`config.mk`:
```
export PLATFORM = asap7
export DESIGN_NAME = mips_trace_buffer_flat
export DESIGN_NICKNAME = d
export VERILOG_FILES = /design/src/rtl/mips_trace_pkg.sv /design/src/rtl/mips_trace_buffer_if.sv /design/src/rtl/mips_trace_buffer_fifo.sv /design/src/rtl/mips_trace_buffer.sv /design/src/flat_wrapper.sv
export SDC_FILE = /design/constraint.sdc
export NUM_CORES = 1
export LEC_CHECK = 0
export ABC_AREA = 1
export BUFFER_PORTS_ARGS = -buffer_cell BUFx2_ASAP7_75t_R
export CAP_MARGIN = 40
export CORE_ASPECT_RATIO = 1.2
export CORE_MARGIN = 1
export CORE_UTILIZATION = 56
export CORNER = TC
export DETAILED_ROUTE_END_ITERATION = 6
export PLACE_DENSITY = 0.75
export SKIP_CTS_REPAIR_TIMING = 1
export SLEW_MARGIN = 10
export SYNTH_ARGS = -nofsm -noshare
export SYNTH_HDL_FRONTEND = slang
export SYNTH_SLANG_ARGS = --single-unit
```
`constraint.sdc`:
```
# times in ps, capacitances in fF
create_clock -name clk -period 439 [get_ports clk]
set_clock_uncertainty 20 [all_clocks]
set_input_delay 87.8 -clock clk [delete_from_list [all_inputs] [get_ports clk]]
set_output_delay 87.8 -clock clk [all_outputs]
set_load 5 [all_outputs]
```
`src/rtl/mips_trace_pkg.sv`:
```
// Shared trace-entry layout and kind encodings for the MIPS commit-trace buffer.
package mips_trace_pkg;

    localparam int TRACE_W    = 64;
    localparam int KIND_LSB   = 62;
    localparam int KIND_W     = 2;
    localparam int STAMP_LSB  = 48;
    localparam int STAMP_W    = 14;
    localparam int TAG_LSB    = 32;
    localparam int TAG_W      = 16;
    localparam int VALUE_LSB  = 0;
    localparam int VALUE_W    = 32;
    localparam int DROP_CNT_W = 16;

    typedef enum logic [KIND_W-1:0] {
        TRACE_KIND_NONE = 2'b00,
        TRACE_KIND_REG  = 2'b01,
        TRACE_KIND_MEM  = 2'b10,
        TRACE_KIND_DROP = 2'b11
    } trace_kind_e;

    typedef struct packed {
        trace_kind_e          kind;
        logic [STAMP_W-1:0]   stamp;
        logic [TAG_W-1:0]     tag;
        logic [VALUE_W-1:0]   value;
    } trace_entry_t;

endpackage

```
`src/rtl/mips_trace_buffer_if.sv`:
```
// Event inputs and drain stream of the trace buffer; slave = buffer side, master = core/host side.
interface mips_trace_buffer_if #(parameter int DEPTH = 16);
    import mips_trace_pkg::*;

    localparam int LVL_W = $clog2(DEPTH) + 1;

    logic               trace_en;
    logic               reg_write;
    logic [4:0]         write_reg;
    logic [31:0]        write_data;
    logic               mem_write;
    logic [31:0]        mem_addr;
    logic [31:0]        mem_wdata;
    logic               out_valid;
    logic               out_ready;
    logic [TRACE_W-1:0] out_data;
    logic [LVL_W-1:0]   fifo_level;
    logic               overflow_seen;

    modport master (
        output trace_en, reg_write, write_reg, write_data,
        output mem_write, mem_addr, mem_wdata, out_ready,
        input  out_valid, out_data, fifo_level, overflow_seen
    );

    modport slave (
        input  trace_en, reg_write, write_reg, write_data,
        input  mem_write, mem_addr, mem_wdata, out_ready,
        output out_valid, out_data, fifo_level, overflow_seen
    );

endinterface

```
`src/rtl/mips_trace_buffer_fifo.sv`:
```
// First-word-fall-through synchronous FIFO; head reads as zero while empty.
module trace_fifo
    import mips_trace_pkg::*;
#(
    parameter int DEPTH = 16,
    parameter int W     = TRACE_W,
    localparam int AW   = $clog2(DEPTH),
    localparam int LW   = AW + 1
) (
    input  logic         clk,
    input  logic         rst,
    input  logic         i_push,
    input  logic         i_pop,
    input  logic [W-1:0] i_wdata,
    output logic [W-1:0] o_rdata,
    output logic         o_valid,
    output logic         o_full,
    output logic [LW-1:0] o_level
);

    logic [W-1:0]  r_mem [DEPTH];
    logic [AW-1:0] r_wr_ptr;
    logic [AW-1:0] r_rd_ptr;
    logic [LW-1:0] r_level;
    logic          w_pop;
    logic          w_push;

    assign o_valid = (r_level != '0);
    assign o_full  = (r_level == LW'(DEPTH));
    assign o_level = r_level;
    assign o_rdata = o_valid ? r_mem[r_rd_ptr] : '0;
    assign w_pop   = i_pop & o_valid;
    assign w_push  = i_push & (~o_full | w_pop);

    always_ff @(posedge clk) begin
        if (rst) begin
            r_wr_ptr <= '0;
            r_rd_ptr <= '0;
            r_level  <= '0;
        end else begin
            if (w_push) r_wr_ptr <= r_wr_ptr + 1'b1;
            if (w_pop)  r_rd_ptr <= r_rd_ptr + 1'b1;
            r_level <= r_level + LW'(w_push) - LW'(w_pop);
        end
    end

    // Storage carries no reset: the head is masked to zero while empty.
    always_ff @(posedge clk) begin
        if (w_push) r_mem[r_wr_ptr] <= i_wdata;
    end

endmodule

```
`src/rtl/mips_trace_buffer.sv`:
```
// Commit-trace capture: decodes core writebacks/stores into stamped entries with overflow markers.
// Define TRACE_MEM_ENABLE_EN to also capture data-memory stores.
module mips_trace_buffer
    import mips_trace_pkg::*;
#(
    parameter int DEPTH = 16
) (
    input  logic               clk,
    input  logic               rst,
    mips_trace_buffer_if.slave bus
);

    localparam int LVL_W = $clog2(DEPTH) + 1;

    function automatic logic [DROP_CNT_W-1:0] sat_add(input logic [DROP_CNT_W-1:0] a,
                                                      input logic [1:0] b);
        logic [DROP_CNT_W:0] s;
        s = {1'b0, a} + {{(DROP_CNT_W-1){1'b0}}, b};
        return s[DROP_CNT_W] ? {DROP_CNT_W{1'b1}} : s[DROP_CNT_W-1:0];
    endfunction

    logic [STAMP_W-1:0]    r_cycle;
    logic [DROP_CNT_W-1:0] r_drop_cnt;
    logic                  r_marker_pending;
    logic                  r_overflow_seen;

    logic                  w_reg_evt;
    logic                  w_mem_evt;
    logic [1:0]            w_evt_n;
    logic                  w_valid;
    logic                  w_full;
    logic                  w_pop;
    logic                  w_free;
    logic                  w_push;
    logic                  w_drop;
    logic                  w_marker_nxt;
    logic [DROP_CNT_W-1:0] w_drop_cnt_nxt;
    trace_entry_t          w_entry;
    logic                  w_unused_mem;

    assign w_reg_evt = bus.trace_en & bus.reg_write & (bus.write_reg != 5'd0);
`ifdef TRACE_MEM_ENABLE_EN
    assign w_mem_evt    = bus.trace_en & bus.mem_write;
    assign w_unused_mem = ^bus.mem_addr[31:16];
`else
    assign w_mem_evt    = 1'b0;
    assign w_unused_mem = ^{bus.mem_write, bus.mem_addr, bus.mem_wdata};
`endif
    assign w_evt_n = {1'b0, w_reg_evt} + {1'b0, w_mem_evt};
    assign w_pop   = w_valid & bus.out_ready;
    assign w_free  = ~w_full | w_pop;

    // Once anything is lost, every event is counted until the marker gets a slot.
    always_comb begin
        w_push         = 1'b0;
        w_drop         = 1'b0;
        w_marker_nxt   = r_marker_pending;
        w_drop_cnt_nxt = r_drop_cnt;
        w_entry        = '0;
        w_entry.stamp  = r_cycle;
        if (r_marker_pending) begin
            if (w_free) begin
                w_push         = 1'b1;
                w_entry.kind   = TRACE_KIND_DROP;
                w_entry.value  = {{(VALUE_W-DROP_CNT_W){1'b0}}, sat_add(r_drop_cnt, w_evt_n)};
                w_drop_cnt_nxt = '0;
                w_marker_nxt   = 1'b0;
            end else begin
                w_drop_cnt_nxt = sat_add(r_drop_cnt, w_evt_n);
            end
        end else if (w_reg_evt) begin
            if (w_free) begin
                w_push        = 1'b1;
                w_entry.kind  = TRACE_KIND_REG;
                w_entry.tag   = {11'b0, bus.write_reg};
                w_entry.value = bus.write_data;
                w_drop        = w_mem_evt;
            end else begin
                w_drop = 1'b1;
            end
            if (w_drop) w_drop_cnt_nxt = sat_add(r_drop_cnt, w_free ? 2'd1 : w_evt_n);
        end else if (w_mem_evt) begin
            if (w_free) begin
                w_push        = 1'b1;
                w_entry.kind  = TRACE_KIND_MEM;
                w_entry.tag   = bus.mem_addr[15:0];
                w_entry.value = bus.mem_wdata;
            end else begin
                w_drop         = 1'b1;
                w_drop_cnt_nxt = sat_add(r_drop_cnt, 2'd1);
            end
        end
        if (w_drop) w_marker_nxt = 1'b1;
    end

    always_ff @(posedge clk) begin
        if (rst) begin
            r_cycle          <= '0;
            r_drop_cnt       <= '0;
            r_marker_pending <= 1'b0;
            r_overflow_seen  <= 1'b0;
        end else begin
            r_cycle          <= r_cycle + 1'b1;
            r_drop_cnt       <= w_drop_cnt_nxt;
            r_marker_pending <= w_marker_nxt;
            if (w_drop) r_overflow_seen <= 1'b1;
        end
    end

    trace_fifo #(.DEPTH(DEPTH), .W(TRACE_W)) u_fifo (
        .clk     (clk),
        .rst     (rst),
        .i_push  (w_push),
        .i_pop   (w_pop),
        .i_wdata (w_entry),
        .o_rdata (bus.out_data),
        .o_valid (w_valid),
        .o_full  (w_full),
        .o_level (bus.fifo_level)
    );

    assign bus.out_valid     = w_valid;
    assign bus.overflow_seen = r_overflow_seen;

endmodule

```
`src/flat_wrapper.sv`:
```
// flat-port wrapper written by rule: the top's interface ports become plain ports
module mips_trace_buffer_flat import mips_trace_pkg::*;
#(
    parameter int DEPTH = 16
)
  (clk, rst, bus_trace_en, bus_reg_write, bus_write_reg, bus_write_data, bus_mem_write, bus_mem_addr, bus_mem_wdata, bus_out_ready, bus_out_valid, bus_out_data, bus_fifo_level, bus_overflow_seen);
  mips_trace_buffer_if #(.DEPTH(DEPTH)) bus_i ();
  input  logic clk;
  input  logic rst;
  input wire logic [$bits(bus_i.trace_en)-1:0] bus_trace_en;
  input wire logic [$bits(bus_i.reg_write)-1:0] bus_reg_write;
  input wire logic [$bits(bus_i.write_reg)-1:0] bus_write_reg;
  input wire logic [$bits(bus_i.write_data)-1:0] bus_write_data;
  input wire logic [$bits(bus_i.mem_write)-1:0] bus_mem_write;
  input wire logic [$bits(bus_i.mem_addr)-1:0] bus_mem_addr;
  input wire logic [$bits(bus_i.mem_wdata)-1:0] bus_mem_wdata;
  input wire logic [$bits(bus_i.out_ready)-1:0] bus_out_ready;
  output wire logic [$bits(bus_i.out_valid)-1:0] bus_out_valid;
  output wire logic [$bits(bus_i.out_data)-1:0] bus_out_data;
  output wire logic [$bits(bus_i.fifo_level)-1:0] bus_fifo_level;
  output wire logic [$bits(bus_i.overflow_seen)-1:0] bus_overflow_seen;
  assign bus_i.trace_en = bus_trace_en;
  assign bus_i.reg_write = bus_reg_write;
  assign bus_i.write_reg = bus_write_reg;
  assign bus_i.write_data = bus_write_data;
  assign bus_i.mem_write = bus_mem_write;
  assign bus_i.mem_addr = bus_mem_addr;
  assign bus_i.mem_wdata = bus_mem_wdata;
  assign bus_i.out_ready = bus_out_ready;
  assign bus_out_valid = bus_i.out_valid;
  assign bus_out_data = bus_i.out_data;
  assign bus_fifo_level = bus_i.fifo_level;
  assign bus_overflow_seen = bus_i.overflow_seen;
  mips_trace_buffer #(.DEPTH(DEPTH)) u_core (.clk(clk), .rst(rst), .bus(bus_i));
endmodule
```
`asap7_excerpts/config.mk`:
```
# From asap7/config.mk (excerpt)
# The design's config.mk overrides what is set with ?=.
export DONT_USE_CELLS          = *x1p*_ASAP7* *xp*_ASAP7*
export DONT_USE_CELLS          += SDF* ICG*
export PLACE_DENSITY ?= 0.60
export MIN_ROUTING_LAYER       ?= M2
export MIN_CLK_ROUTING_LAYER   ?= M4
export MAX_ROUTING_LAYER       ?= M7
```
`asap7_excerpts/tech.lef`:
```
# From asap7/lef/asap7_tech_1x_201209.lef (excerpt)
LAYER M2
  TYPE ROUTING ;
  DIRECTION HORIZONTAL ;
  WIDTH 0.018 ;
  PITCH 0.045 0.036 ;
END M2
LAYER M3
  TYPE ROUTING ;
  DIRECTION VERTICAL ;
  PITCH 0.036 ;
  WIDTH 0.018 ;
END M3
LAYER M4
  TYPE ROUTING ;
  DIRECTION HORIZONTAL ;
  PITCH 0.048 ;
  WIDTH 0.024 ;
END M4
LAYER M5
  TYPE ROUTING ;
  DIRECTION VERTICAL ;
  PITCH 0.048 ;
  WIDTH 0.024 ;
END M5
LAYER M6
  TYPE ROUTING ;
  DIRECTION HORIZONTAL ;
  PITCH 0.064 ;
  WIDTH 0.032 ;
END M6
LAYER M7
  TYPE ROUTING ;
  DIRECTION VERTICAL ;
  PITCH 0.064 ;
  WIDTH 0.032 ;
  TYPE ROUTING ;
  DIRECTION VERTICAL ;
END M7
# From asap7/lef/asap7sc7p5t_28_R_1x_220121a.lef (excerpt)
SITE asap7sc7p5t
  CLASS CORE ;
  SIZE 0.054 BY 0.270 ;
END asap7sc7p5t
```
`asap7_excerpts/setRC.tcl`:
```
# From asap7/setRC.tcl (excerpt)
# kohm/um and fF/um, for estimates until the routed wires are extracted.
set_layer_rc -layer M2 -resistance 4.62311E-02 -capacitance 1.84542E-01
set_layer_rc -layer M3 -resistance 3.63251E-02 -capacitance 1.53955E-01
set_layer_rc -layer M4 -resistance 2.03083E-02 -capacitance 1.89434E-01
set_layer_rc -layer M5 -resistance 1.93005E-02 -capacitance 1.71593E-01
set_layer_rc -layer M6 -resistance 1.18619E-02 -capacitance 1.76146E-01
set_layer_rc -layer M7 -resistance 1.25311E-02 -capacitance 1.47030E-01
set_wire_rc -signal -resistance 3.23151E-02 -capacitance 1.73323E-01
set_wire_rc -clock -resistance 5.13971E-02 -capacitance 1.44549E-01
```
`asap7_excerpts/cells.lib`:
```
/* Excerpt of the cell library that the flow read, with its values unchanged. It holds, for a
   selection of cell families, the type with the most instances after synthesis (run 1). It also
   covers part of the worst setup path after layout (run 1). Some of that path's arcs have their
   delay table, in full. Units and nominal conditions, the same in each file, are given once.
   Everything else is left out. */
/* asap7/lib/NLDM/asap7sc7p5t_AO_RVT_TT_nldm_211120.lib.gz */
library (asap7sc7p5t_AO_RVT_TT_nldm_211120) {
  delay_model : table_lookup;
  capacitive_load_unit (1,ff);
  leakage_power_unit : "1pW";
  time_unit : "1ps";
  voltage_unit : "1V";
  nom_temperature : 25;
  nom_voltage : 0.7;
  operating_conditions (PVT_0P7V_25C) {
    process : 1;
    temperature : 25;
    voltage : 0.7;
  }
  lu_table_template (delay_template_7x7_x1) {
    variable_1 : input_net_transition;
    variable_2 : total_output_net_capacitance;
  }
  cell (AO21x1_ASAP7_75t_R) {
    area : 0.08748;
    leakage_power () {
      value : 121.333;
    }
    pin (Y) {
      direction : output;
      function : "(A1 * A2) + (B)";
      timing () {
        related_pin : "A2";
        timing_sense : positive_unate;
        timing_type : combinational;
        cell_fall (delay_template_7x7_x1) {
          index_1 ("5, 10, 20, 40, 80, 160, 320");
          index_2 ("0.72, 1.44, 2.88, 5.76, 11.52, 23.04, 46.08");
          values ( \
            "18.8993, 21.9158, 27.1458, 36.7926, 55.5609, 92.9036, 167.492", \
            "20.3209, 23.341, 28.467, 38.1198, 56.8965, 94.2451, 168.837", \
            "23.3386, 26.3504, 31.5679, 41.2373, 60.0472, 97.4092, 171.982", \
            "28.2761, 31.4172, 36.8163, 46.514, 65.2414, 102.576, 177.176", \
            "35.1346, 38.3814, 43.853, 53.7463, 72.7057, 110.02, 184.604", \
            "44.605, 48.0888, 53.7249, 63.6852, 82.6602, 120.276, 195.039", \
            "57.8188, 61.7924, 67.9445, 78.1838, 97.1148, 134.594, 209.28" \
          );
        }
      }
    }
    pin (A1) {
      direction : input;
      capacitance : 0.556025;
    }
    pin (A2) {
      direction : input;
      capacitance : 0.57002;
    }
    pin (B) {
      direction : input;
      capacitance : 0.570737;
    }
  }
}
/* asap7/lib/NLDM/asap7sc7p5t_INVBUF_RVT_TT_nldm_220122.lib.gz */
library (asap7sc7p5t_INVBUF_RVT_TT_nldm_211120) {
  lu_table_template (delay_template_7x7_x1) {
    variable_1 : input_net_transition;
    variable_2 : total_output_net_capacitance;
  }
  cell (BUFx2_ASAP7_75t_R) {
    area : 0.0729;
    leakage_power () {
      value : 136.426;
    }
    pin (Y) {
      direction : output;
      function : "A";
    }
    pin (A) {
      direction : input;
      capacitance : 0.534279;
    }
  }
  cell (BUFx3_ASAP7_75t_R) {
    area : 0.08748;
    pin (Y) {
      direction : output;
      function : "A";
      timing () {
        related_pin : "A";
        timing_sense : positive_unate;
        timing_type : combinational;
        cell_rise (delay_template_7x7_x1) {
          index_1 ("5, 10, 20, 40, 80, 160, 320");
          index_2 ("1.44, 2.88, 5.76, 11.52, 23.04, 46.08, 92.16");
          values ( \
            "15.3359, 17.743, 21.9643, 29.8402, 45.2127, 75.7325, 136.685", \
            "17.108, 19.5031, 23.7218, 31.6066, 46.9681, 77.5072, 138.462", \
            "20.3993, 22.7706, 26.961, 34.7612, 50.1283, 80.6707, 141.619", \
            "25.6271, 28.069, 32.3295, 40.228, 55.5787, 85.9752, 146.954", \
            "32.6833, 35.2581, 39.5581, 47.4627, 62.842, 93.3083, 154.336", \
            "41.9449, 44.8229, 49.3642, 57.2867, 72.6131, 103.187, 164.469", \
            "53.6869, 56.99, 62.0785, 70.2437, 85.4655, 115.86, 176.886" \
          );
        }
      }
    }
    pin (A) {
      direction : input;
      capacitance : 0.62959;
    }
  }
}
/* asap7/lib/NLDM/asap7sc7p5t_SEQ_RVT_TT_nldm_220123.lib */
library (asap7sc7p5t_SEQ_RVT_TT_nldm_220123) {
  cell (DFFHQNx1_ASAP7_75t_R) {
    area : 0.2916;
    leakage_power () {
      value : 229.737;
    }
    pin (QN) {
      direction : output;
      function : "IQN";
    }
    pin (CLK) {
      direction : input;
      capacitance : 0.474736;
    }
    pin (D) {
      direction : input;
      capacitance : 0.558822;
    }
    ff (IQN,IQNN) {
      clocked_on : "CLK";
      next_state : "!D";
    }
  }
}
/* asap7/lib/NLDM/asap7sc7p5t_SIMPLE_RVT_TT_nldm_211120.lib.gz */
library (asap7sc7p5t_SIMPLE_RVT_TT_nldm_211120) {
  cell (NOR2x1_ASAP7_75t_R) {
    area : 0.08748;
    leakage_power () {
      value : 82.0628;
    }
    pin (Y) {
      direction : output;
      function : "(!A * !B)";
    }
    pin (A) {
      direction : input;
      capacitance : 1.00136;
    }
    pin (B) {
      direction : input;
      capacitance : 1.01718;
    }
  }
}
```
; Yosys cells after proc, flatten, opt, wreduce, memory -nomap -nowiden
; Memories as Yosys holds them, arrays and structs flattened. A register that Yosys moved wholly into a read port is not among the register bits.
; Cells that the tools add are included.
[totals]
register_bits = 45
mem_bits_rw = 848
input_bits = 107
output_inout_bits = 71
mem_count = 1
[memory_table]
columns = name, depth, word_bits, read_ports, rd_ports_with_merged_regs, write_ports, line
row1 = u_core.u_fifo.r_mem, 16, 53, 1, 1, 1, mips_trace_buffer_fifo.sv:21  ; logic [W-1:0] r_mem [DEPTH];
[op_classes]
addsub = 7
n_eq_ne = 1
mux = 31
bitwise = 8
reduce_logical = 5
[ops]
columns = op, n
row1 = 16-bit 2-to-1 mux, 7
row2 = 37-bit 2-to-1 mux, 2
row3 = 64-bit 2-to-1 mux, 1
row4 = 32-bit 2-to-1 mux, 1
row5 = 16-bit by 1-bit adder with 17-bit output, 1
row6 = 16-bit by 2-bit adder with 17-bit output, 1
row7 = 1-bit 2-to-1 mux, 15
row8 = 14-bit by 1-bit adder with 14-bit output (second input constant), 1
row9 = 5-bit nonzero test, 2
row10 = 4-bit by 1-bit adder with 4-bit output (second input constant), 2
row11 = 4-bit 2-to-1 mux, 2
row12 = 5-bit by 1-bit adder with 5-bit output, 1
row13 = 1-bit bitwise AND, 5
row14 = 5-bit equality test (second input constant), 1
row15 = 5-bit 2-to-1 mux, 1
row16 = 5-bit by 1-bit subtractor with 5-bit output, 1
row17 = 2-bit 2-to-1 mux, 2
row18 = 2-bit nonzero test, 2
row19 = 1-bit bitwise OR, 2
row20 = 2-bit AND reduction, 1
row21 = 1-bit NOT, 1

; Longest topological paths before layout
; Gate-level depths: netlist (run 1).
[logic_depth]
ltp_word = 9
mapped_depth = 13

; Cells and area by module
; Synthesis (run 1) repeated with hierarchy kept, for this count alone.
[unflattened]
cells_unflattened = 6630
hier_area_um2 = 823.522
[by_module_without_submodules]
columns = mod, instances, cells_per_inst, area_each_um2
row1 = trace_fifo, 1, 6254, 780.934
row2 = mips_trace_buffer, 1, 376, 42.588

; Least setup slack after synthesis (run 1)
; No wires, ideal clock.
[synth_path]
path_kind = reg2reg
start = register u_core.u_fifo.r_level[1], in the netlist u_core.u_fifo.o_level[1]
end = register u_core.u_fifo.r_level[4], in the netlist u_core.u_fifo.o_level[4]
t_arrival_ps = 417.7
required_ps = 401.0
slack_ps = -16.7
stages_incl_launch_ff = 14
period_less_slack_ps = 455.7
path_cell_list = DFFHQNx1 -> NAND2x1 -> NOR2x1 -> AND2x2 -> BUFx2 -> NOR2x1 -> INVx1 -> XOR2x2 -> NOR2x1 -> FAx1 -> OR3x1 -> OA21x2 -> AND2x2 -> OA21x2
[synth_via]
elab_chain_len = 9
[synth_rtl]
columns = item, line
row1 = "start, declared", mips_trace_buffer_fifo.sv:24  ; logic [LW-1:0] r_level;
row2 = "start signal, assigned", mips_trace_buffer_fifo.sv:43  ; r_level <= r_level + LW'(w_push) - LW'(w_pop);
row3 = 5-bit nonzero test / 5-bit equality test (equally long branches), "mips_trace_buffer_fifo.sv:28, mips_trace_buffer_fifo.sv:29"
row4 = 1-bit bitwise AND / 1-bit NOT (equally long branches), "mips_trace_buffer.sv:50, mips_trace_buffer_fifo.sv:33, mips_trace_buffer.sv:51"
row5 = 1-bit bitwise OR, mips_trace_buffer.sv:51  ; assign w_free = ~w_full | w_pop;
row6 = 1-bit 2-to-1 mux, n/a
row7 = 1-bit 2-to-1 mux, mips_trace_buffer.sv:71  ; end else if (w_reg_evt) begin
row8 = 1-bit 2-to-1 mux, mips_trace_buffer.sv:61  ; if (r_marker_pending) begin
row9 = 1-bit bitwise AND, mips_trace_buffer_fifo.sv:33  ; assign w_push = i_push & (~o_full | w_pop);
row10 = 5-bit by 1-bit adder with 5-bit output, mips_trace_buffer_fifo.sv:43
row11 = 5-bit by 1-bit subtractor with 5-bit output *, mips_trace_buffer_fifo.sv:43
; Every way passes the cells marked *; elsewhere a longest branch is shown, timed or not.
; A chain may end at the register's enable or synchronous reset.

; Cells and area after synthesis (run 1), for the excerpt's cell types
[synth_cell_usage]
columns = cell, n, total_area_um2
row1 = AO21x1, 1666, 145.742
row2 = DFFHQNx1, 897, 261.565
row3 = NOR2x1, 484, 42.340
row4 = BUFx2, 354, 25.807
row5 = BUFx3, 42, 3.674
row6 = types not in the excerpt (29), 1310, 133.684
row7 = total, 4753, 612.812

; Slew, load and delay along the final worst setup path (run 1)
; Extracted parasitics: loads include the wires, and delays are computed at the effective capacitance, not at the whole load.
[layout_path_start]
path_kind = reg2out
launch_clk_at_ps = 100.2
[layout_path_arcs]
columns = cell, arc, edges, input_wire_delay_ps, input_transition_ps, load_fF, cell_delay_ps, t_out_ps
row1 = DFFHQNx3, CLK -> QN, rise -> fall, 0.0, 17.1, 6.95, 84.5, 184.7
row2 = BUFx12f, A -> Y, fall -> fall, 1.7, 44.4, 18.22, 30.2, 216.5
row3 = BUFx12f, A -> Y, fall -> fall, 2.6, 21.2, 41.88, 23.9, 243.0
row4 = AO21x1, A2 -> Y, fall -> fall, 40.3, 127.4, 0.75, 40.9, 324.2
row5 = AO21x1, B -> Y, fall -> fall, 0.1, 13.0, 0.62, 22.4, 346.6
row6 = AO21x1, A2 -> Y, fall -> fall, 0.0, 9.2, 0.62, 19.7, 366.3
row7 = AO21x1, A1 -> Y, fall -> fall, 0.0, 10.1, 2.15, 26.7, 393.0
row8 = AOI21x1, A1 -> Y, fall -> rise, 0.4, 20.6, 1.77, 17.8, 411.3
row9 = BUFx3, A -> Y, rise -> rise, 0.4, 34.5, 5.18, 29.8, 441.4
[layout_path_end]
t_arrival_ps = 442.0
required_ps = 331.2
slack_ps = -110.8

==> results by group, run 1 <==
Outcome
  – Run status: finished, violations left
  – Failing checks: setup timing

Hold path
  – Tightest Hold Check Type: in -> reg
  – Worst Hold Depth: 4

Floorplan
  – Die area: 1230 sq um
  – Height of the die: 38.2 um
  – IO Pins: between 150 and 200
  – Die X: ~32 um
  – Initial Util: 0.566
  – Row count: 133
  – CORE AREA: around 1100 sq um

Synthesis
  – Top cells by area, synth: DFFHQNx1, AO21x1, NOR2x1, OAI21x1, AOI21x1
  – Synth cell types: 34
  – Post-synthesis cell area: slightly above 600 sq um
  – Seq/Total Area, Yosys: 0.427
  – Asr flop ratio synth: 0
  – Synth cell count leaders: AO21x1, DFFHQNx1, NOR2x1
  – Synth top area share: 0.427
  – Yosys reg bits: between 800 and 900
  – Synth Flop Type: DFFHQNx1
  – Syn Area/Cell: 0.129 sq um
  – Synth Instances: approximately 4800
  – Synth area leader: DFFHQNx1
  – Yosys warnings: 1
  – Most frequent cell after synthesis: AO21x1

Clock network
  – H-Tree Level Count: 2
  – TritonCTS buffer count: 45
  – CTS Sinks: 897
  – Later-pin clock latency in the skew report: approximately 100 ps
  – CTS root buffer: BUFx8
  – Clock Path Buffers: 3
  – CTS tree: built
  – Clk slew on worst S/H paths: roughly 18 ps

Final layout
  – Fillcell total: about 5500
  – Sequential cell area: about 260 sq um
  – Fraction of layout cells with a size suffix above 1: 0.138
  – Diodes inserted: 0
  – Multi-input logic area: just over 300 sq um
  – Fin nets: about 4800
  – P&R area growth vs syn: 4.75%
  – Layout Utilization: 0.593
  – Cell area after layout: ~640 sq um

Worst setup path
  – WP data arrival: about 440 ps
  – FF-to-FF path depth: 10
  – Critical path class: reg -> out
  – RR Startpoint: u_core.u_fifo.o_level[3]
  – FF-to-FF setup slack: 14 ps
  – Reg-to-reg endpoint: u_core.u_fifo.r_mem[5][50]
  – Largest fanout on the critical path: 50
  – Required time of the worst setup path: between 300 and 400 ps
  – Critical path startpoint category: register
  – Critical Path Sink Type: primary output
  – Worst Setup EP: bus_out_data[7]

STA
  – Fin Hold WS: between 20 and 25 ps
  – Slew margin rel.: 0.439
  – Worst-margin pin slew: 179 ps
  – Setup TNS Final: -4357 ps
  – Max-slew violation total from the final report: 0
  – RSZ-0062 raised after global routing: true
  – Final period utilization: 1.25
  – Setup violators final: between 50 and 60
  – Max Clk Rate: roughly 1800 MHz
  – Count of final hold-check violations: 0
  – Final WS setup: -111 ps
  – Final Critical Period: 550 ps

Drt
  – DR DRC count: 0
  – First-pass DRT Iterations: 4
  – Initial DRC Count: roughly 860
  – Vias: 41500
  – Wire per inst: ~2.7 um
  – Via-to-Cell Ratio: roughly 8
  – Routed Antenna Nets: 0
  – Post-Route WL: around 13 mm

Power and ir drop
  – VDD IR max: around 4.5 mV
  – P_leak: around 650 nW
  – Total power: 0.00692 W
  – PD cells: roughly 11000 nW/um^2

Job
  – MaxCap Viol Count: 0

Place
  – Number of port buffers: between 100 and 150
  – Gpl congestion: ~0.57
  – DP Wirelength: between 8 and 9 mm
  – Cell Area, Placed: 620 sq um

GRT
  – Total Routing Usage GR: 0.127
  – Largest net degree at the start of global routing: 80
  – GRT Residual Overflow: 0
  – Global-route wire length before repair: 20.4 mm
  – Vias in the first global route: roughly 37000
[layer usage]
layer | part of all wire | vias to the layer above | global-route usage | wire length (um)
M6 | 0.00037 | 0 | 0 | 5
M2 | 0.37 | 23000 | 0.306 | 4920
M1 | - | 15900 | - | -
M3 | 0.51 | 2421 | 0.275 | 6830
M5 | 0.015 | 2 | 0.0153 | 201
M7 | 0 | - | 0 | 0
M4 | 0.11 | 183 | 0.0200 | 1470
[cells by family (layout without fill, tap and decap cells)]
family                   Yosys count  in the layout  synth area share
AND/OR/NAND/NOR                  929            929             0.137
other                              1             11         0.0000714
AO/OA/AOI/OAI                   2306           2306             0.359
buffers and inverters            607            553            0.0739
flip-flops                       897            897             0.427
adder cells (fa/ha/maj)            1              1          0.000333
XOR/XNOR                          12             12           0.00314
[critical path, stage by stage (launching register included)]
cell and delay (ps):
DFFHQNx3 84, BUFx12f 30, BUFx12f 24, AO21x1 41, AO21x1 22, AO21x1 20
AO21x1 27, AOI21x1 18, BUFx3 30
[layout make-up]
cell class                 count  area share
multi-input combinational   3248       0.477
sequential                   897       0.408
timing repair buffer         322      0.0595
clock buffer                  70      0.0281
tap                          333      0.0151
inverter                     152      0.0107
clock inverter                 9     0.00145
tie                           11    0.000750
[worst min path at each step]
stage	start	end	slack [ps]
after floorplan	u_core.u_fifo.r_mem[11][62]	u_core.u_fifo.r_mem[11][62]	28
after detailed placement	u_core.u_fifo.r_mem[12][62]	u_core.u_fifo.r_mem[12][62]	31
final	bus_write_data[2]	u_core.u_fifo.r_mem[2][2]	21
after global routing	bus_write_data[5]	u_core.u_fifo.r_mem[2][5]	13
after CTS	bus_write_data[5]	u_core.u_fifo.r_mem[2][5]	12
after global placement	u_core.u_fifo.r_mem[3][62]	u_core.u_fifo.r_mem[3][62]	30
[registers in the layout, summed over array words and instances, names as in the netlist, named ones only]
name,count
u_core.u_fifo.r_mem,848
u_core.r_drop_cnt,16
u_core.r_cycle,14
u_core.u_fifo.o_level,5
u_core.u_fifo.r_rd_ptr,4
u_core.u_fifo.r_wr_ptr,4
u_core.bus.overflow_seen,1
u_core.r_marker_pending,1
[power breakdown]
part	switching [W]	internal (W)
combinational	0.00123	0.00106
sequential	0.000141	0.00279
clock	0.000831	0.000864
total	0.00220	0.00472
[cell usage in the layout, fill, tap and decap left out, types with 12 or more instances in the layout]
cell,synthesis,final
AO21x1,1666,1666
XOR2x2,12,12
NAND2x1,215,214
OA21x2,61,61
BUFx16f,0,42
AND3x1,59,59
DFFHQNx1,897,892
BUFx2,354,66
INVx1,147,143
BUFx10,0,19
AND2x2,126,125
NOR2x1,484,483
BUFx3,42,143
OAI21x1,293,293
AOI21x1,265,265
BUFx6f,31,84
[per-stage QoR]
stage / setup slack (ps) / instances
global placement: 1.20 / 4960
finish: -111 / 5042
global route: -110 / 5042
floorplan: 2.03 / 4763
CTS: -96.7 / 5039
detailed placement: -1.25 / 4960
Power figures use the tool's default switching activity.
==> inputs of run 2 (changes only) <==
==> constraint.sdc (replaced) <==
# times in ps, capacitances in fF
create_clock -name clk -period 450 [get_ports clk]
set_clock_uncertainty 20 [all_clocks]
set_input_delay 90 -clock clk [delete_from_list [all_inputs] [get_ports clk]]
set_output_delay 90 -clock clk [all_outputs]
set_load 5 [all_outputs]
==> run 2 against run 1 <==
The run still ends with setup timing unresolved; cell area rose by 0.23%; count of clock-buffer cells in the layout rose by 4; via count rose by 1.0%; register-to-register slack worse by 3 ps; sequential share of layout area is 0.095 points lower; die area is the same; utilization up 0.14 points; critical path depth unchanged; clock power fell by 3%; final cell count unchanged.
==> results by group, run 2 (same netlist as run 1, synthesis figures left out) <==
Final layout
  – Layout Utilization: 0.595 (+0.00139)
  – Most frequent cells in the layout: AO21x1, DFFHQNx1, NOR2x1
  – P&R area growth vs syn: 5.00%
  – Biggest regs: u_core.u_fifo.r_mem x848, u_core.r_drop_cnt x16, u_core.r_cycle x14
  – Largest register FFs: 848 (unchanged)
  – Fraction of layout cells with a size suffix above 1: 0.138 (+0.000212)
  – Fin nets: 4786 (+0.021%)
  – Diodes inserted: 0 (unchanged)
  – Most common cell after layout, fill and taps aside: AO21x1
  – Fillcell total: 5631 (+2.3%)
  – Sequential cell area: 262 sq um (unchanged)
  – Multi-input logic area: 306 sq um (unchanged)
  – Cell area after layout: 643 sq um (+0.23%)
  – Biggest register: u_core.u_fifo.r_mem

Place
  – Number of port buffers: 101 (unchanged)
  – Cell Area, Placed: 617 sq um (-0.51%)
  – Gpl congestion: 0.567 (-0.33%)
  – DP Wirelength: 8.10 mm (-1.8%)

GRT
  – Total Routing Usage GR: 0.127 (-0.000773)
  – Global-route wire length before repair: 20.2 mm (-0.51%)
  – Vias in the first global route: 37100 (-0.61%)
  – GRT Residual Overflow: 0 (unchanged)
  – Largest net degree at the start of global routing: 99 (+24%)

Drt
  – Routed Antenna Nets: 0 (unchanged)
  – Post-Route WL: 13.6 mm (+1.6%)
  – Vias: 42000 (+1.0%)
  – Initial DRC Count: 768 (-11%)
  – First-pass DRT Iterations: 4 (unchanged)
  – Via-to-Cell Ratio: 8.32 (+1.0%)
  – DR DRC count: 0 (unchanged)
  – M4 Routed Length: 1.52 mm (+3.4%)
  – M2 WL: 4.96 mm (+0.87%)
  – Wire per inst: 2.71 um (+1.6%)
  – M3 wire length: 6.96 mm (+1.9%)
  – Uppermost layer routed: M5

STA
  – Max-slew violation total from the final report: 0 (unchanged)
  – Final period utilization: 1.22
  – Setup violators final: 53 (-1.9%)
  – Count of final hold-check violations: 0 (unchanged)
  – Slew margin rel.: 0.420 (-0.0193)
  – RSZ-0062 raised after global routing: true
  – Final Critical Period: 549 ps
  – Worst-margin pin slew: 186 ps (+6.18 ps)
  – Max Clk Rate: 1820 MHz
  – Final WS setup: -99.0 ps (+11.8 ps)

Outcome
  – Run status: finished, violations left
  – Failing checks: setup timing

Clock network
  – Later-pin clock latency in the skew report: 104 ps (about the same)
  – CTS Sinks: 897 (unchanged)
  – H-Tree Level Count: 2 (unchanged)
  – CTS tree: built
  – TritonCTS buffer count: 45 (unchanged)
  – CTS root buffer: BUFx8
  – Clk slew on worst S/H paths: 17 ps (about the same)
  – Clock Path Buffers: 3 (unchanged)

Floorplan
  – Height of the die: 38.2 um (unchanged)
  – Initial Util: 0.566 (unchanged)
  – Row count: 133 (unchanged)
  – Die X: 32.2 um (unchanged)
  – CORE AREA: 1080 sq um (unchanged)
  – Die area: 1230 sq um (unchanged)
  – IO Pins: 178 (unchanged)

Power and ir drop
  – PD cells: 10600 nW/um^2 (-1.9%)
  – VDD IR max: 4.64 mV (+2.3%)
  – P_leak: 650 nW (+0.63%)

Worst setup path
  – Critical path class: reg -> out
  – Critical Path Sink Type: primary output
  – WP data arrival: 439 ps (-3 ps)
  – Largest fanout on the critical path: 48 (-4.0%)
  – Required time of the worst setup path: 340 ps (+9 ps)
  – Critical path startpoint category: register

Job
  – MaxCap Viol Count: 0 (unchanged)

Hold path
  – Tightest Hold Check Type: in -> reg
==> run 2: cell count changes in the layout (fill, tap and decap cells not counted), sizes merged <==
cell / before / now
BUF: 392 / 397
INV: 160 / 155
==> run 2: critical path, cell delays in order (launching register included) <==
cell and delay (ps):
DFFHQNx3 84, BUFx6f 33, BUFx12f 27, AO21x1 37, AO21x1 22, AO21x1 20
AO21x1 27, AOI21x1 15, BUFx2 35
==> run 2: stage by stage <==
| step | setup slack [ps] | cells | hold WS (ps) | total power (W) | TNS, ps |
|---|---|---|---|---|---|
| 6_report | -99.0 | 5042 | 20.4 | 0.00680 | -4260 |
| 5_1_grt | -106 | 5042 | 13.9 | 0.00696 | -4896 |
| 3_5_place_dp | 0.480 | 4937 | 29.5 | 0.00508 | 0 |
| 4_1_cts | -95.2 | 5015 | 13.9 | 0.00666 | -4529 |
| 2_1_floorplan | 2.85 | 4763 | 28.4 | 0.00472 | 0 |
| 3_3_place_gp | 1.83 | 4937 | 29.7 | 0.00507 | 0 |
==> run 2: final cells by class <==
cell class	instances	area share
clock inverters	4	0.000997
multi-input cells	3248	0.476
flip-flops and latches	897	0.407
repair buffers	323	0.0617
well taps	333	0.0151
tie cells	11	0.000748
inverters	152	0.0108
clock buffers	74	0.0283
==> run 2: final timing paths <==
| check | from | to | slack (ps) | depth (start not counted) |
|---|---|---|---|---|
| setup / recovery | register | bus_out_data[8] | -99 | 8 |
| hold / removal | bus_write_data[2] | u_core.u_fifo.r_mem[0][2] | 20 | 4 |
| setup reg to reg | u_core.u_fifo.o_level[2] | u_core.u_fifo.r_mem[1][49] | 11 | 11 |
| hold reg to reg | u_core.u_fifo.r_mem[7][62] | u_core.u_fifo.r_mem[7][62] | 30 | 1 |
==> run 2: power breakdown <==
group	leakage [nW]	internal [W]	switching, W	total [W]
sequential	195	0.00272	0.000138	0.00286
combinational	427	0.00108	0.00121	0.00229
clock	28.5	0.000843	0.000805	0.00165
==> run 2: layer usage <==
| metal | vias up | track usage |
|---|---|---|
| M6 | 0 | 0 |
| M2 | 23300 | 0.302 |
| M1 | 15900 | - |
| M4 | 195 | 0.0204 |
| M3 | 2546 | 0.275 |
| M7 | - | 0 |
| M5 | 0 | 0.0139 |
==> inputs of run 3 (changes only) <==
--- a/config.mk
+++ b/config.mk
@@ -12,6 +12,7 @@
 export CORE_MARGIN = 1
 export CORE_UTILIZATION = 56
 export CORNER = TC
+export CTS_CLUSTER_DIAMETER = 15
 export DETAILED_ROUTE_END_ITERATION = 6
 export PLACE_DENSITY = 0.75
 export SKIP_CTS_REPAIR_TIMING = 1
==> constraint.sdc (replaced) <==
# times in ps, capacitances in fF
create_clock -name clk -period 450 [get_ports clk]
set_clock_uncertainty 20 [all_clocks]
set_input_delay 90 -clock clk [delete_from_list [all_inputs] [get_ports clk]]
set_output_delay 90 -clock clk [all_outputs]
set_load 2 [all_outputs]
==> run 3 against run 2 <==
The flow still finishes with violations (setup timing); worst setup slack got worse by 40 ps; utilization up 0.059 points; register-to-register slack worse by 43 ps; flip-flop and latch count is the same; sequential power is essentially flat; die area did not move; global-route usage about the same; wire length fell by 1.2%.
==> results by group, run 3 (same netlist as run 1, synthesis figures left out) <==
Outcome
  – Run status: finished, violations left
  – Failing checks: setup timing

Worst setup path
  – Crit-path slowest cell: DFFHQNx3
  – Worst-path cell chain: BUFx24 -> AO21x1 -> AO21x1 -> AO21x1 -> AO21x1 -> AOI21x1 -> BUFx3
  – Critical Path Max Stage Delay: 87 ps (+3 ps)
  – FF-to-FF setup slack: -32 ps (-43 ps)
  – WP data arrival: 479 ps (+40 ps)
  – Critical path startpoint category: register
  – Critical Path Most Common Cell: AO21x1
  – Critical Path Sink Type: primary output
  – Largest fanout on the critical path: 128 (+170%)
  – Critical path class: reg -> out
  – Required time of the worst setup path: 340 ps (about the same)
  – CP delay by family, top: compound AO/OA/AOI/OAI gates
  – WP buf/inv: 2 (-1)

Clock network
  – Clk slew on worst S/H paths: 20 ps (+3 ps)
  – CTS tree: built
  – CTS Sinks: 897 (unchanged)
  – TritonCTS buffer count: 46 (+2.2%)
  – CTS root buffer: BUFx8
  – H-Tree Level Count: 2 (unchanged)
  – Later-pin clock latency in the skew report: 105 ps (about the same)
  – Clock Path Buffers: 3 (unchanged)

Floorplan
  – Row count: 133 (unchanged)
  – CORE AREA: 1080 sq um (unchanged)
  – Height of the die: 38.2 um (unchanged)
  – Initial Util: 0.566 (unchanged)
  – IO Pins: 178 (unchanged)
  – Die X: 32.2 um (unchanged)
  – Die area: 1230 sq um (unchanged)

Place
  – DP Wirelength: 7.99 mm (-1.3%)
  – Pre-CTS setup slack: 8.08 ps (+7.60 ps)
  – Gpl congestion: 0.570 (+0.49%)
  – Number of port buffers: 101 (unchanged)

Drt
  – Initial DRC Count: 979 (+27%)
  – Via-to-Cell Ratio: 8.28 (-0.48%)
  – DR DRC count: 0 (unchanged)
  – Post-Route WL: 13.5 mm (-1.2%)
  – Vias: 41700 (-0.52%)
  – Wire per inst: 2.67 um (-1.2%)
  – Routed Antenna Nets: 0 (unchanged)
  – First-pass DRT Iterations: 4 (unchanged)

Final layout
  – Most frequent cells in the layout: AO21x1, DFFHQNx1, NOR2x1
  – Fraction of layout cells with a size suffix above 1: 0.138 (-0.000154)
  – Largest register FFs: 848 (unchanged)
  – Most common cell after layout, fill and taps aside: AO21x1
  – Fillcell total: 5475 (-2.8%)
  – Biggest register: u_core.u_fifo.r_mem
  – P&R area growth vs syn: 5.10% (about the same)
  – Fin nets: 4785 (-0.021%)
  – Biggest regs: u_core.u_fifo.r_mem x848, u_core.r_drop_cnt x16, u_core.r_cycle x14
  – Diodes inserted: 0 (unchanged)

Power and ir drop
  – Total power: 0.00671 W (-1.3%)
  – PD cells: 10400 nW/um^2 (-1.4%)
  – VDD IR max: 6.72 mV (+45%)
  – P_leak: 650 nW (about the same)

STA
  – RSZ-0062 raised after global routing: true
  – Max-slew violation total from the final report: 0 (unchanged)
  – Worst-margin pin slew: 272 ps (+86.0 ps)
  – Count of final hold-check violations: 0 (unchanged)
  – Final Critical Period: 589 ps (+40.0 ps)
  – Setup violators final: 69 (+30%)
  – Max Clk Rate: 1700 MHz (-6.8%)
  – Final period utilization: 1.31 (+0.0890)
  – Slew margin rel.: 0.151 (-0.269)
  – Final WS setup: -139 ps (-40.0 ps)

Job
  – MaxCap Viol Count: 0 (unchanged)

GRT
  – Largest net degree at the start of global routing: 129 (+30%)
  – GRT Residual Overflow: 0 (unchanged)
  – Vias in the first global route: 36800 (-0.91%)
  – Global-route wire length before repair: 20.2 mm (-0.37%)
  – Total Routing Usage GR: 0.126 (-0.000353)

Hold path
  – Tightest Hold Check Type: in -> reg
-- run 3: changes by cell type in the layout (fill, tap and decap cells not counted), sizes merged --
cell | before | now
BUF | 397 | 392
CKINVDC | 1 | 2
INV | 155 | 157
-- run 3: final timing paths --
check | startpoint | endpoint | depth (start not counted)
worst min-delay path | bus_write_data[9] | u_core.u_fifo.r_mem[14][9] | 4
worst min register to register | u_core.u_fifo.r_mem[7][62] | u_core.u_fifo.r_mem[7][62] | 1
worst max-delay path | register | bus_out_data[49] | 7
worst max register to register | u_core.u_fifo.o_level[2] | u_core.u_fifo.r_mem[13][34] | 12
-- run 3: metrics by stage --
stage               instances  area [sq um]  setup TNS, ps  hold WS [ps]  utilization
floorplan                4763           613              0          28.4            -
global placement         4940           617              0          29.8        0.571
detailed placement       4940           617              0          29.8        0.571
CTS                      5018           637          -4280          10.8        0.588
global route             5040           644          -5192          13.5        0.595
finish                   5040           644          -5053          18.2        0.595
-- run 3: per-layer routing --
layer | global-route usage | vias up | part of all wire | wire length (um)
M1 | - | 15900 | - | -
M2 | 0.300 | 23100 | 0.36 | 4910
M3 | 0.273 | 2511 | 0.51 | 6870
M4 | 0.0196 | 180 | 0.11 | 1450
M5 | 0.0170 | 0 | 0.018 | 242
M6 | 0 | 0 | 0 | 0
M7 | 0 | - | 0 | 0
-- run 3: area by class of cell --
type                    count  area [sq um]  area share
clock buffers              71          18.2      0.0283
clock inverters             7          1.12     0.00174
repair buffers            321          39.8      0.0618
flip-flops and latches    897           262       0.406
multi-input cells        3248           306       0.475
tie cells                  11         0.481    0.000747
inverters                 152          6.91      0.0107
well taps                 333          9.71      0.0151
-- run 3: worst min-delay path, cell delays in order --
cell and delay (ps):
BUFx2 16, AOI22x1 12, BUFx6f 25, OAI21x1 13
-- run 3: where the power goes --
group	internal (W)	leakage, nW	switching (W)
Combinational	0.00108	426	0.00110
Clock	0.000851	28.9	0.000812
Sequential	0.00272	195	0.000137
